### src/rtl/risc_int_pkg.sv
// Shared types and default parameters for the RISC interrupt controller.
package risc_int_pkg;

    typedef enum logic [1:0] {
        IDLE = 2'd0,
        REQ  = 2'd1,
        SERV = 2'd2
    } int_state_t;

    localparam int          NSRC_DEF       = 4;
    localparam int          AW_DEF         = 32;
    localparam logic [31:0] VEC_BASE_DEF   = 32'h0000_0040;
    localparam int          VEC_STRIDE_DEF = 8;

    // A single-source build still needs a one-bit id.
    function automatic int id_width(input int n);
        return (n > 1) ? $clog2(n) : 1;
    endfunction

    localparam int ID_W_DEF = id_width(NSRC_DEF);

endpackage

### src/rtl/int_prio_enc.sv
// Lowest-index-wins priority encoder over the enabled pending requests.
module int_prio_enc
    import risc_int_pkg::*;
#(
    parameter  int N  = NSRC_DEF,
    localparam int IW = id_width(N)
) (
    input  logic [N-1:0]  req,
    output logic          valid,
    output logic [IW-1:0] idx
);

    // Scan from the top down so the lowest set bit is the last one written.
    always_comb begin
        valid = |req;
        idx   = '0;
        for (int i = N - 1; i >= 0; i--) begin
            if (req[i]) begin
                idx = IW'(i);
            end
        end
    end

endmodule

### src/rtl/risc_int_ctrl.sv
// Interrupt controller: edge latching, enable mask, priority pick and req/ack/iret handshake.
// Define INT_SYNC_EN to put a 2-flop synchronizer on every int_src bit.
module risc_int_ctrl
    import risc_int_pkg::*;
#(
    parameter  int            NSRC       = NSRC_DEF,
    parameter  int            AW         = AW_DEF,
    parameter  logic [AW-1:0] VEC_BASE   = AW'(VEC_BASE_DEF),
    parameter  int            VEC_STRIDE = VEC_STRIDE_DEF,
    localparam int            IDW        = id_width(NSRC)
) (
    input  logic            boardclk,
    input  logic            rst,
    input  logic [NSRC-1:0] int_src,
    input  logic            en_we,
    input  logic [NSRC-1:0] en_wdata,
    output logic [NSRC-1:0] en,
    output logic [NSRC-1:0] pending,
    output logic            irq_req,
    input  logic            irq_ack,
    output logic [IDW-1:0]  irq_id,
    output logic [AW-1:0]   irq_vec,
    input  logic            iret,
    output logic            in_service
);

    int_state_t      state_q;
    int_state_t      state_d;
    logic [NSRC-1:0] src_s;
    logic [NSRC-1:0] prev_q;
    logic [NSRC-1:0] rise;
    logic [NSRC-1:0] pending_d;
    logic            win_valid;
    logic [IDW-1:0]  win_idx;
    logic            capture;
    logic            take;

`ifdef INT_SYNC_EN
    logic [NSRC-1:0] sync1_q;
    logic [NSRC-1:0] sync2_q;

    always_ff @(posedge boardclk) begin
        if (rst) begin
            sync1_q <= '0;
            sync2_q <= '0;
        end else begin
            sync1_q <= int_src;
            sync2_q <= sync1_q;
        end
    end

    assign src_s = sync2_q;
`else
    assign src_s = int_src;
`endif

    assign rise = src_s & ~prev_q;

    int_prio_enc #(
        .N (NSRC)
    ) u_prio (
        .req   (pending & en),
        .valid (win_valid),
        .idx   (win_idx)
    );

    always_ff @(posedge boardclk) begin
        if (rst) begin
            state_q <= IDLE;
        end else begin
            state_q <= state_d;
        end
    end

    always_comb begin
        state_d    = state_q;
        irq_req    = 1'b0;
        in_service = 1'b0;
        capture    = 1'b0;
        take       = 1'b0;
        case (state_q)
            IDLE: begin
                if (win_valid) begin
                    capture = 1'b1;
                    state_d = REQ;
                end
            end
            REQ: begin
                irq_req = 1'b1;
                if (irq_ack) begin
                    take    = 1'b1;
                    state_d = SERV;
                end
            end
            SERV: begin
                in_service = 1'b1;
                if (iret) begin
                    state_d = IDLE;
                end
            end
            default: state_d = IDLE;
        endcase
    end

    // The new-edge OR comes after the ack clear so a same-cycle edge keeps the bit set.
    always_comb begin
        pending_d = pending;
        if (take) begin
            pending_d[irq_id] = 1'b0;
        end
        pending_d = pending_d | rise;
    end

    always_ff @(posedge boardclk) begin
        if (rst) begin
            prev_q  <= '0;
            pending <= '0;
            en      <= '0;
            irq_id  <= '0;
            irq_vec <= '0;
        end else begin
            prev_q  <= src_s;
            pending <= pending_d;
            if (en_we) begin
                en <= en_wdata;
            end
            if (capture) begin
                irq_id  <= win_idx;
                irq_vec <= VEC_BASE + AW'(VEC_STRIDE) * AW'(win_idx);
            end
        end
    end

endmodule

### config.mk
export PLATFORM = asap7
export DESIGN_NAME = risc_int_ctrl
export DESIGN_NICKNAME = d
export VERILOG_FILES = /design/src/rtl/risc_int_pkg.sv /design/src/rtl/int_prio_enc.sv /design/src/rtl/risc_int_ctrl.sv
export SDC_FILE = /design/constraint.sdc
export NUM_CORES = 1
export LEC_CHECK = 0
export ABC_AREA = 1
export BUFFER_PORTS_ARGS = -buffer_cell BUFx4_ASAP7_75t_R
export CORE_MARGIN = 1
export CORE_UTILIZATION = 50
export CORNER = TC
export DETAILED_ROUTE_END_ITERATION = 16
export GPL_TIMING_DRIVEN = 0
export PLACE_DENSITY = 0.89
export SLEW_MARGIN = 10
export SYNTH_ARGS = -nofsm -noshare
export SYNTH_HDL_FRONTEND = slang
export SYNTH_HIERARCHICAL = 1
export SYNTH_MINIMUM_KEEP_SIZE = 0
export SYNTH_SLANG_ARGS = --single-unit
### constraint.sdc
# times in ps, capacitances in fF
create_clock -name boardclk -period 340 [get_ports boardclk]
set_clock_uncertainty 5 [all_clocks]
set_input_delay 0 -clock boardclk [delete_from_list [all_inputs] [get_ports boardclk]]
set_output_delay 0 -clock boardclk [all_outputs]
set_load 3 [all_outputs]
---- Word-level counts from Yosys, hierarchy flattened ----
Index checks and enable logic that the tools add are counted.
cells by class
  $add $sub $neg .......................... 1
  multiply operators ...................... 0
  divide/modulo/power cells ............... 0
  order comparisons ....................... 2
  equal/unequal tests ..................... 5
  shift operators ......................... 0
  muxes and demuxes ....................... 17
  bitwise operators ....................... 6
  reduce and logical (&&, ||, !) cells .... 4
operators by type and width
  kind                                                                          number
  2-bit 2-to-1 mux                                                              7
  4-bit AND                                                                     3
  7-bit by 5-bit adder with 8-bit output, first input constant                  1
  4-bit inverter                                                                2
  1-bit 2-to-1 mux                                                              7
  2-bit one-hot mux with 3 select lines                                         1
  4-bit 2-to-1 mux                                                              1
  2-bit != test, second input constant                                          2
  4-bit OR                                                                      1
  4-bit OR reduction                                                            1
  2-bit by 3-bit less-than comparator with 1-bit output, second input constant  1
  3-bit AND reduction                                                           1
  1-bit demux with 2-bit select                                                 1
  2-bit by 1-bit == test with 1-bit output, second input constant               1
  2-bit == test, second input constant                                          1
  2-bit by 1-bit >= comparator with 1-bit output, second input constant         1
  2-bit logical NOT                                                             1
  2-bit by 1-bit != test with 1-bit output, second input constant               1
  1-bit logical AND                                                             1
word-level totals
  bits in registers ....................... 48
  bits in latches ......................... 0
  RAM bits ................................ 0
  ROM bits ................................ 0
  input port bits ......................... 13
  memories kept ........................... 0

---- Longest topological paths before layout ----
Gate-level depths: netlist (run 1).
  depth after elaboration ................. 8
  mapped depth ............................ 6

---- Hierarchy ----
Netlist (run 1), hierarchy kept.
by module, submodules not included
  module         times used  cells an instance  area an instance (µm²)
  risc_int_ctrl  1           118                14.055
  int_prio_enc   1           9                  0.962

---- Least setup slack after synthesis (run 1) ----
Ideal clock, no wire load.
  path kind ............................... reg2reg
  from .................................... register pending[2]
  to ...................................... register irq_id[0]
  setup time .............................. 20.5 ps
  data arrival time ....................... 181.7 ps
  data required time ...................... 314.5 ps
  setup slack ............................. 132.8 ps
  cell stages (with the launch flop) ...... 7
  cell sequence ........................... DFFHQNx1 NOR2x1 NOR2x2 NAND2x2 NAND3x1 AND2x2 NOR2x1
on the way
  longest elaborated chain between the ends .. 4
  elaborated cells between the ends (all ways) .. 7
  those cells by class .................... mux: 5; bitwise: 1; reduce/logical: 1
RTL lines
  element                   RTL line              text
  start: declaration        risc_int_ctrl.sv:18   output logic [NSRC-1:0] pending,
  start signal: assignment  risc_int_ctrl.sv:123  pending <= pending_d;
  4-bit AND                 risc_int_ctrl.sv:62   .req (pending & en),
  4-bit OR reduction        int_prio_enc.sv:15    valid = |req;
  net win_valid             risc_int_ctrl.sv:33   logic win_valid;
  1-bit 2-to-1 mux          risc_int_ctrl.sv:83   if (win_valid) begin
  1-bit 2-to-1 mux          risc_int_ctrl.sv:81   case (state_q)
  end signal: assignment    risc_int_ctrl.sv:128  irq_id <= win_idx;
  end: declaration          risc_int_ctrl.sv:21   output logic [IDW-1:0] irq_id,
The timed path passes the listed nets, and every way through them passes these cells.
A chain may end at the register's enable or synchronous reset.

---- Final worst setup path (run 1) ----
  from .................................... register pending[3]
  to ...................................... register irq_vec[4]
on the way
  elaborated cells between the ends (all ways) .. 9
  those cells by class .................... add/sub: 1; mux: 6; bitwise: 1; reduce/logical: 1
RTL lines
  element                 RTL line              text
  4-bit AND               risc_int_ctrl.sv:62
  4-bit OR reduction      int_prio_enc.sv:15
  net win_valid           risc_int_ctrl.sv:33
  1-bit 2-to-1 mux        risc_int_ctrl.sv:83
  1-bit 2-to-1 mux        risc_int_ctrl.sv:81
  end signal: assignment  risc_int_ctrl.sv:129  irq_vec <= VEC_BASE + AW'(VEC_STRIDE) * AW'(win_idx);
  end: declaration        risc_int_ctrl.sv:22   output logic [AW-1:0] irq_vec,
The timed path passes the listed nets, and every way through them passes these cells.

==> key figures, run 1 <==
Run status
  • Run status: finished, final reports clean

Global route
  • Via count of the first global-routing pass: 1184
  • Grt total ovfl: 0
  • Busiest metal layer after global routing: M3
  • M2 Resource Use GR: 0.114
  • Global-route wire length before repair: 486 um
  • Largest net degree at the start of global routing: 11
  • M3 track demand over resource in global routing: 0.145
  • M4 track demand over resource: 0.0355
  • Global-route total usage across every layer: 0.0657

Clocking
  • CTS H-tree lvls: 1
  • Clock Latency Late Sink: 45 ps
  • Resized cells post-CTS: 0
  • Clock buffers created by TritonCTS: 3
  • Clock slew at reported path FFs: 30 ps
  • Library cell used as clock root buffer: BUFx2_ASAP7_75t_R
  • Sink count of the clock tree: 17
  • Longest Clk Path Bufs: 2
  • TritonCTS clock tree: built

Floorplan
  • Total number of placement rows: 20
  • Die extent in x: 7.48 um
  • Initial core utilization: 0.510
  • Die area: 56.0 um^2
  • Core Area: 29.5 um^2
  • Chip height: 7.48 um
  • Total I/O pin count: 57

STA
  • Number of failing hold endpoints at the final stage: 0
  • Period minus WS final: 219 ps
  • Unrepaired setup endpoints after global routing: false
  • Final Max Tran Viols: 0
  • Final period utilization: 0.645
  • Worst Hold Margin: 7.57 ps
  • Post-layout worst setup margin: 121 ps
  • Headroom to the max-slew limit: 0.800
  • Transition time at the pin with the least slew margin: 64.1 ps
  • Highest achievable clock rate: 4560 MHz
  • Total of endpoints with negative setup slack in the final report: 0
  • Total negative slack: 0 ps

Power and ir drop
  • Cell Int Power: 0.000109 W
  • Share of power burned in registers: 0.424
  • Fraction of power spent switching nets: 0.340
  • Logic gate share of total power: 0.390
  • Leakage power: 21.0 nW
  • Reported net switching power: 0.0000564 W
  • Maximum vdd drop: 4350 uV
  • Total power consumption of the routed design: 0.000166 W
  • Relative contribution of the clock network to total power: 0.186
  • PD cells: 7440 mW/mm^2

Drt
  • Sum of routed wire length over all layers: 284 um
  • Detailed-route vias per instance: 4.45
  • Routed vias: 1117
  • Routed Antenna Nets: 0
  • Length of the first detailed-routing pass in iterations: 2
  • Per-cell routed wire length: 1.13 um
  • Initial DRC Count: 15
  • Post-detailed-route DRC marker count: 0

Synthesis
  • Synth area leader: DFFHQNx1_ASAP7_75t_R
  • Sequential-to-total area share from yosys stat: 0.330
  • Share of the synthesized area in the top cell type: 0.330
  • Yosys cell types: 19
  • Number of flip-flops and latches in the synthesized netlist: 17
  • Synth warn: 33
  • Netlist area before placement: 15.0 um^2
  • Main area contributors after synthesis: DFFHQNx1_ASAP7_75t_R (33%), BUFx2_ASAP7_75t_R (15%), NOR2x1_ASAP7_75t_R (7.0%)
  • Average instance area after synthesis: 0.118 um^2
  • Count of mapped cells out of synthesis: 127

Placement
  • Post-detail-place hpwl: 225 um
  • Global placement routability congestion: 0.513
  • Number of input and output port buffers inserted: 26
  • Instance area at placement: 20.1 um^2
  • Worst setup slack before clock tree synthesis: 120 ps

Finish
  • Most common library cell in the layout ignoring fill and taps: BUFx2_ASAP7_75t_R
  • Antenna diode count: 0
  • Count of fill cells added during filler insertion: 147
  • Top library cells by usage in the layout, fill and taps aside: BUFx2_ASAP7_75t_R (61), TIELOx1_ASAP7_75t_R (29), BUFx4_ASAP7_75t_R (26), DFFHQNx1_ASAP7_75t_R (17), INVx1_ASAP7_75t_R (16)
  • Final nets: 225
  • Signed area change from the synthesized netlist to the final layout: 48.2%
  • Design Area, Final: 22.2 um^2
  • Ratio of cells with drive above 1 in the final layout: 0.555
  • FF+latch area: 4.96 um^2
  • Multi-input gate area in the final layout: 6.28 um^2

Critical path
  • Startpoint type of the worst setup path: register
  • Cell mode on critical path: NOR2x1_ASAP7_75t_R
  • Cell breakdown of the critical path: NOR2x1 > NOR2x2 > NAND2x2 > NAND3x1 > AND2x2 > NOR2x1
  • Master of the slowest instance on the critical path: DFFHQNx1_ASAP7_75t_R
  • Critical-path maximum fanout: 6
  • Critical Path AT: 248 ps
  • Type of destination of the critical path: register
  • CP max stage delay: 69 ps
  • Crit path kind: reg2reg
  • WP data required: 368 ps

Run
  • Max cap viols: 0

Hold path
  • Kind of path behind the tightest hold check: in2reg
[critical path: cells and delay by family (launching register included)]
kind	cells	cell delay [ps]
flops	1	69
simple gates	6	133
[timing repair]
| action | 4_1_cts | 5_1_grt |
|---|---|---|
| hold buffers | 26 | 0 |
| setup buffers | 0 | 0 |
| endpoints found under the hold margin | 17 | 0 |
[layout make-up]
type | count | share of cell area
tie | 29 | 0.0570
multi-input combinational | 57 | 0.282
sequential | 17 | 0.223
tap | 40 | 0.0524
inverter | 19 | 0.0426
buffer | 33 | 0.125
clock buffer | 4 | 0.0131
timing repair buffer | 52 | 0.204
[power by group through the flow]
| stage | clock network (W) | registers, W | logic, W |
|---|---|---|---|
| after floorplan | 0 | 0.0000721 | 0.0000445 |
| after global placement | 0 | 0.0000726 | 0.0000585 |
| after detailed placement | 0 | 0.0000727 | 0.0000592 |
| after CTS | 0.0000307 | 0.0000703 | 0.0000645 |
| after global routing | 0.0000327 | 0.0000706 | 0.0000675 |
| final | 0.0000308 | 0.0000702 | 0.0000646 |
[routing by layer]
layer | part of all wire | wire (um)
M2 | 0.32 | 92
M3 | 0.50 | 142
M4 | 0.10 | 29
M5 | 0.067 | 19
M6 | 0 | 0
M7 | 0 | 0
[state kept, by name (all words and copies together), names as in the netlist]
register,cells
state_q,2
irq_id,1
pending,4
irq_vec,2
en,4
prev_q,4
[synthesized netlist by cell type (all sizes together)]
library cell,number
BUF,33
OA21,9
DFFHQN,17
TIELO,1
OR3,2
NAND2,14
INV,19
NOR2,15
OAI21,6
AOI21,3
NAND3,2
AND2,6
[kinds of logic after synthesis]
kind of cell,after synthesis,synth area share
AO/OA/AOI/OAI,18,0.131
buffers and inverters,52,0.249
flip-flops,17,0.330
other,1,0.00291
AND/OR/NAND/NOR,39,0.287
[worst paths after layout]
path	from	end	slack [ps]	cells past startpoint
max reg2reg	pending[3]	irq_vec[4]	121	6
max	pending[3]	irq_vec[4]	121	6
min	rst	state_q[0]	8	4
min reg2reg	prev_q[3]	pending[3]	56	2
[per-stage QoR]
step,instances,util
floorplan,155,-
global placement,221,0.681
detailed placement,221,0.681
CTS,251,0.755
global route,251,0.755
finish,251,0.755
Power figures use the tool's default switching activity.
==> inputs of run 2 (changes only) <==
- CORE_ASPECT_RATIO: default -> 0.5
- CORE_UTILIZATION: 50 -> 43
- PLACE_DENSITY: 0.89 -> 0.82
- clock period: 340 -> 190 ps (I/O delays scaled with it)
==> key figures, run 2 (synthesized netlist as in run 1, its figures left out) <==
STA
  • Number of failing hold endpoints at the final stage: 0 (unchanged)
  • Headroom to the max-slew limit: 0.796 (-0.00372)
  • Final Max Tran Viols: 0 (unchanged)
  • Transition time at the pin with the least slew margin: 65.3 ps (+1.19 ps)
  • Total negative slack: -25.6 ps (-25.6 ps)
  • Period minus WS final: 198 ps (-21.1 ps)
  • Unrepaired setup endpoints after global routing: true
  • Highest achievable clock rate: 5040 MHz (+11%)
  • Final period utilization: 1.04 (+0.399)
  • Post-layout worst setup margin: -8.38 ps (-129 ps)
  • Total of endpoints with negative setup slack in the final report: 4 (+4)

Drt
  • Detailed-route vias per instance: 4.66 (+4.8%)
  • Per-cell routed wire length: 1.26 um (+12%)
  • Sum of routed wire length over all layers: 322 um (+13%)
  • Routed Antenna Nets: 0 (unchanged)
  • Post-detailed-route DRC marker count: 0 (unchanged)
  • Initial DRC Count: 4 (-11)
  • Length of the first detailed-routing pass in iterations: 3 (+1)
  • Routed vias: 1189 (+6.4%)

Hold path
  • Kind of path behind the tightest hold check: in2reg

Run status
  • Violations in the final reports: negative setup slack
  • Run status: finished with violations

Clocking
  • Clock buffers created by TritonCTS: 3 (unchanged)
  • Clock Latency Late Sink: 45 ps (about the same)
  • Library cell used as clock root buffer: BUFx2_ASAP7_75t_R
  • CTS H-tree lvls: 1 (unchanged)
  • TritonCTS clock tree: built
  • Clock slew at reported path FFs: 32 ps (+2 ps)
  • Sink count of the clock tree: 17 (unchanged)
  • Longest Clk Path Bufs: 2 (unchanged)

Power and ir drop
  • PD cells: 14000 mW/mm^2 (+88%)
  • Maximum vdd drop: 3750 uV (-14%)
  • Leakage power: 23.8 nW (+13%)

Critical path
  • WP data required: 215 ps (-153 ps)
  • Crit path kind: reg2reg
  • Critical-path maximum fanout: 6 (unchanged)
  • Critical Path AT: 224 ps (-24 ps)
  • Startpoint type of the worst setup path: register
  • Type of destination of the critical path: register

Placement
  • Number of input and output port buffers inserted: 26 (unchanged)
  • Global placement routability congestion: 0.517 (+0.74%)
  • Post-detail-place hpwl: 225 um (about the same)
  • Instance area at placement: 19.9 um^2 (-0.80%)
  • Worst setup slack before clock tree synthesis: -20.0 ps (-140 ps)

Global route
  • Largest net degree at the start of global routing: 11 (unchanged)
  • Global-route wire length before repair: 506 um (+4.1%)
  • Global-route total usage across every layer: 0.0642 (-0.00153)
  • Via count of the first global-routing pass: 1231 (+4.0%)
  • Grt total ovfl: 0 (unchanged)

Finish
  • Ratio of cells with drive above 1 in the final layout: 0.604 (+0.0499)
  • Top library cells by usage in the layout, fill and taps aside: BUFx2_ASAP7_75t_R (60), TIELOx1_ASAP7_75t_R (29), BUFx4_ASAP7_75t_R (25), DFFHQNx1_ASAP7_75t_R (16), BUFx3_ASAP7_75t_R (14)
  • Final nets: 239 (+6.2%)
  • Most common library cell in the layout ignoring fill and taps: BUFx2_ASAP7_75t_R
  • Registers with the highest flip-flop counts: en: 4 flops, pending: 4 flops, prev_q: 4 flops
  • Design Area, Final: 23.5 um^2 (+5.8%)
  • Signed area change from the synthesized netlist to the final layout: 56.8%
  • Antenna diode count: 0 (unchanged)

Floorplan
  • Initial core utilization: 0.446 (-0.0640)
  • Die area: 64.0 um^2 (+14%)
  • Core Area: 33.7 um^2 (+14%)
  • Total I/O pin count: 57 (unchanged)
  • Chip height: 6.18 um (-17%)
  • Die extent in x: 10.4 um (+38%)
  • Total number of placement rows: 15 (-25%)

Run
  • Max cap viols: 0 (unchanged)
==> run 2: changes by cell type in the layout (fill, tap and decap cells not counted), sizes merged <==
| cell | previous run | this run |
|---|---|---|
| BUF | 89 | 103 |
==> run 2: critical path, cell delays in order, from the launching register on <==
cell                  delay (ps)
DFFHQNx1_ASAP7_75t_R          65
NOR2x1_ASAP7_75t_R            25
NOR2x2_ASAP7_75t_R            18
NAND2x2_ASAP7_75t_R           17
NAND3x2_ASAP7_75t_R           17
BUFx3_ASAP7_75t_R             23
AOI21x1_ASAP7_75t_R           12
==> run 2: through the flow <==
stage / util / cells / hold slack, ps / total power (W)
2_1_floorplan: - / 155 / 2.10 / 0.000210
3_3_place_gp: 0.591 / 211 / 8.19 / 0.000236
3_5_place_dp: 0.591 / 211 / 8.15 / 0.000237
4_1_cts: 0.686 / 251 / 7.50 / 0.000324
5_1_grt: 0.699 / 255 / 6.20 / 0.000338
6_report: 0.699 / 255 / 7.62 / 0.000329
==> run 2: final timing paths <==
kind / startpoint / end / slack [ps] / depth (start not counted)
max: pending[1] / state_q[0] / -8 / 6
min reg2reg: prev_q[3] / pending[3] / 52 / 2
max reg2reg: pending[1] / state_q[0] / -8 / 6
min: int_src[1] / prev_q[1] / 8 / 4
==> run 2: timing repair <==
action	CTS	global route
setup endpoints to repair	11	7
gates resized for setup	1	5
pin swaps	7	3
hold buffers	26	0
endpoints found under the hold margin	17	0
setup buffers	10	4
==> run 2: where the power goes <==
part	internal [W]	switching [W]	total [W]
logic	0.0000677	0.0000656	0.000133
clock network	0.0000383	0.0000341	0.0000724
registers	0.000116	0.00000694	0.000123
total	0.000222	0.000107	0.000329
==> run 2: metal layers <==
metal,vias up,wire length (um),global-route usage
M7,-,0,0
M6,0,0,0
M3,72,152,0.140
M5,0,27,0.0357
M1,515,-,-
M2,571,109,0.104
M4,31,33,0.0367
==> run 2: final cells by class <==
| class | instances | area [um^2] |
|---|---|---|
| plain buffers | 33 | 2.78 |
| multi-input cells | 57 | 6.42 |
| tie cells | 29 | 1.27 |
| fillers | 172 | 10.1 |
| clock buffers | 4 | 0.423 |
| inverters | 19 | 0.991 |
| well taps | 30 | 0.875 |
| repair buffers | 66 | 5.82 |
| flip-flops and latches | 17 | 4.97 |
==> inputs of run 3 (changes only) <==
- PLACE_DENSITY: 0.82 -> 0.84
==> key figures, run 3 (synthesized netlist as in run 1, its figures left out) <==
Clocking
  • Clock buffers created by TritonCTS: 3 (unchanged)
  • Clock slew at reported path FFs: 30 ps (-2 ps)
  • TritonCTS clock tree: built
  • Clock Latency Late Sink: 44 ps (about the same)
  • CTS H-tree lvls: 1 (unchanged)
  • Library cell used as clock root buffer: BUFx2_ASAP7_75t_R
  • Longest Clk Path Bufs: 2 (unchanged)
  • Sink count of the clock tree: 17 (unchanged)

Critical path
  • Origin of the worst setup path: pending[1]
  • WP data required: 216 ps (about the same)
  • Worst reg2reg startpoint: pending[1]
  • Type of destination of the critical path: register
  • Critical-path maximum fanout: 6 (unchanged)
  • Startpoint type of the worst setup path: register
  • Critical Path AT: 223 ps (about the same)
  • Crit path kind: reg2reg

Run status
  • Run status: finished with violations
  • Violations in the final reports: negative setup slack

Placement
  • Cell count after placement: 211 (unchanged)
  • Post-detail-place hpwl: 231 um (+2.5%)
  • Global placement routability congestion: 0.509 (-1.6%)
  • Instance area at placement: 19.9 um^2 (unchanged)
  • Number of input and output port buffers inserted: 26 (unchanged)

STA
  • Total negative slack: -21.7 ps (+3.90 ps)
  • Worst Hold Margin: 7.54 ps (-0.0716 ps)
  • Final Max Tran Viols: 0 (unchanged)
  • Headroom to the max-slew limit: 0.785 (-0.0110)
  • Transition time at the pin with the least slew margin: 68.9 ps (+3.52 ps)
  • Unrepaired setup endpoints after global routing: true
  • Total of endpoints with negative setup slack in the final report: 4 (unchanged)
  • Period minus WS final: 196 ps (-2.09 ps)
  • Number of failing hold endpoints at the final stage: 0 (unchanged)
  • Final period utilization: 1.03 (-0.0110)
  • Post-layout worst setup margin: -6.29 ps (+2.09 ps)
  • Highest achievable clock rate: 5090 MHz (+1.1%)

Drt
  • Routed vias: 1246 (+4.8%)
  • Routed Antenna Nets: 0 (unchanged)
  • Detailed-route vias per instance: 4.85 (+4.0%)
  • Initial DRC Count: 3 (-1)
  • Sum of routed wire length over all layers: 353 um (+9.6%)
  • Length of the first detailed-routing pass in iterations: 3 (unchanged)
  • Post-detailed-route DRC marker count: 0 (unchanged)
  • Per-cell routed wire length: 1.37 um (+8.8%)

Power and ir drop
  • PD cells: 13300 mW/mm^2 (-4.9%)
  • Reported net switching power: 0.000107 W (about the same)
  • Leakage power: 23.7 nW (-0.32%)
  • Cell Int Power: 0.000206 W (-7.2%)
  • Logic gate share of total power: 0.432 (+0.027)
  • Maximum vdd drop: 3200 uV (-14%)
  • Fraction of power spent switching nets: 0.341 (+0.0165)
  • Relative contribution of the clock network to total power: 0.175 (-0.045)
  • Share of power burned in registers: 0.393 (+0.018)

Finish
  • Final nets: 241 (+0.84%)
  • Ratio of cells with drive above 1 in the final layout: 0.604 (-0.000920)
  • Antenna diode count: 0 (unchanged)
  • Design Area, Final: 23.5 um^2 (unchanged)
  • Most common library cell in the layout ignoring fill and taps: BUFx2_ASAP7_75t_R
  • Signed area change from the synthesized netlist to the final layout: 56.8% (unchanged)
  • Top library cells by usage in the layout, fill and taps aside: BUFx2_ASAP7_75t_R (61), TIELOx1_ASAP7_75t_R (29), BUFx4_ASAP7_75t_R (25), DFFHQNx1_ASAP7_75t_R (16), BUFx3_ASAP7_75t_R (16)
  • Post-layout instance count excluding filler cells: 257 (+0.78%)
  • Registers with the highest flip-flop counts: en: 4 flops, pending: 4 flops, prev_q: 4 flops

Global route
  • Largest net degree at the start of global routing: 11 (unchanged)
  • Grt total ovfl: 0 (unchanged)
  • Via count of the first global-routing pass: 1285 (+4.4%)
  • Global-route total usage across every layer: 0.0701 (+0.00593)
  • Global-route wire length before repair: 550 um (+8.7%)

Floorplan
  • Initial core utilization: 0.446 (unchanged)
  • Die area: 64.0 um^2 (unchanged)
  • Chip height: 6.18 um (unchanged)
  • Core Area: 33.7 um^2 (unchanged)
  • Total I/O pin count: 57 (unchanged)
  • Total number of placement rows: 15 (unchanged)
  • Die extent in x: 10.4 um (unchanged)

Run
  • Max cap viols: 0 (unchanged)

Hold path
  • Kind of path behind the tightest hold check: in2reg
  • Worst hold start: rst
run 3: cell types whose count changed in the layout (fill, tap and decap cells not counted), sizes merged:
cell,before,now
BUF,103,105
run 3: worst max-delay path: stages, from the launching register on:
cell	delay (ps)
DFFHQNx1_ASAP7_75t_R	63
NOR2x1_ASAP7_75t_R	25
NOR2x2_ASAP7_75t_R	20
NAND2x2_ASAP7_75t_R	18
NAND3x2_ASAP7_75t_R	18
BUFx3_ASAP7_75t_R	23
AOI21x1_ASAP7_75t_R	10
run 3: metrics by stage:
| step | power, W | util | worst slack [ps] |
|---|---|---|---|
| 2_1_floorplan | 0.000210 | - | -10.4 |
| 6_report | 0.000313 | 0.699 | -6.29 |
| 3_5_place_dp | 0.000238 | 0.591 | -21.0 |
| 4_1_cts | 0.000308 | 0.693 | -1.78 |
| 5_1_grt | 0.000321 | 0.699 | -11.7 |
| 3_3_place_gp | 0.000237 | 0.591 | -20.3 |
run 3: power by group through the flow:
stage	Combinational [W]	Clock, W	Sequential [W]
3_5_place_dp	0.000107	0	0.000131
5_1_grt	0.000140	0.0000572	0.000124
4_1_cts	0.000131	0.0000540	0.000123
2_1_floorplan	0.0000807	0	0.000129
3_3_place_gp	0.000106	0	0.000130
6_report	0.000135	0.0000547	0.000123
run 3: area by class of cell:
type                       count  area (um^2)
fill                         159         10.1
multi-input combinational     57         6.42
timing repair buffer          68         5.96
sequential                    17         4.97
buffer                        33         2.78
tie                           29         1.27
inverter                      19        0.977
tap                           30        0.875
clock buffer                   4        0.292
run 3: worst paths after layout:
| check | endpoint | slack, ps | cells after the start |
|---|---|---|---|
| worst max-delay path | state_q[0] | -6 | 6 |
| worst min-delay path | state_q[0] | 8 | 4 |
| worst max register to register | state_q[0] | -6 | 6 |
| worst min register to register | pending[3] | 53 | 2 |
run 3: what timing repair did:
action	4_1_cts	5_1_grt
endpoints found under the setup margin	12	7
hold endpoints to repair	17	0
pin swaps	9	6
gates resized for setup	1	3
setup buffers	14	2
hold buffers	26	0
run 3: layer usage:
layer | vias up | track usage | routed length, um
M1 | 519 | - | -
M2 | 604 | 0.128 | 123
M3 | 95 | 0.145 | 161
M4 | 28 | 0.0374 | 43
M5 | 0 | 0.0342 | 25
M6 | 0 | 0 | 0
M7 | - | 0 | 0
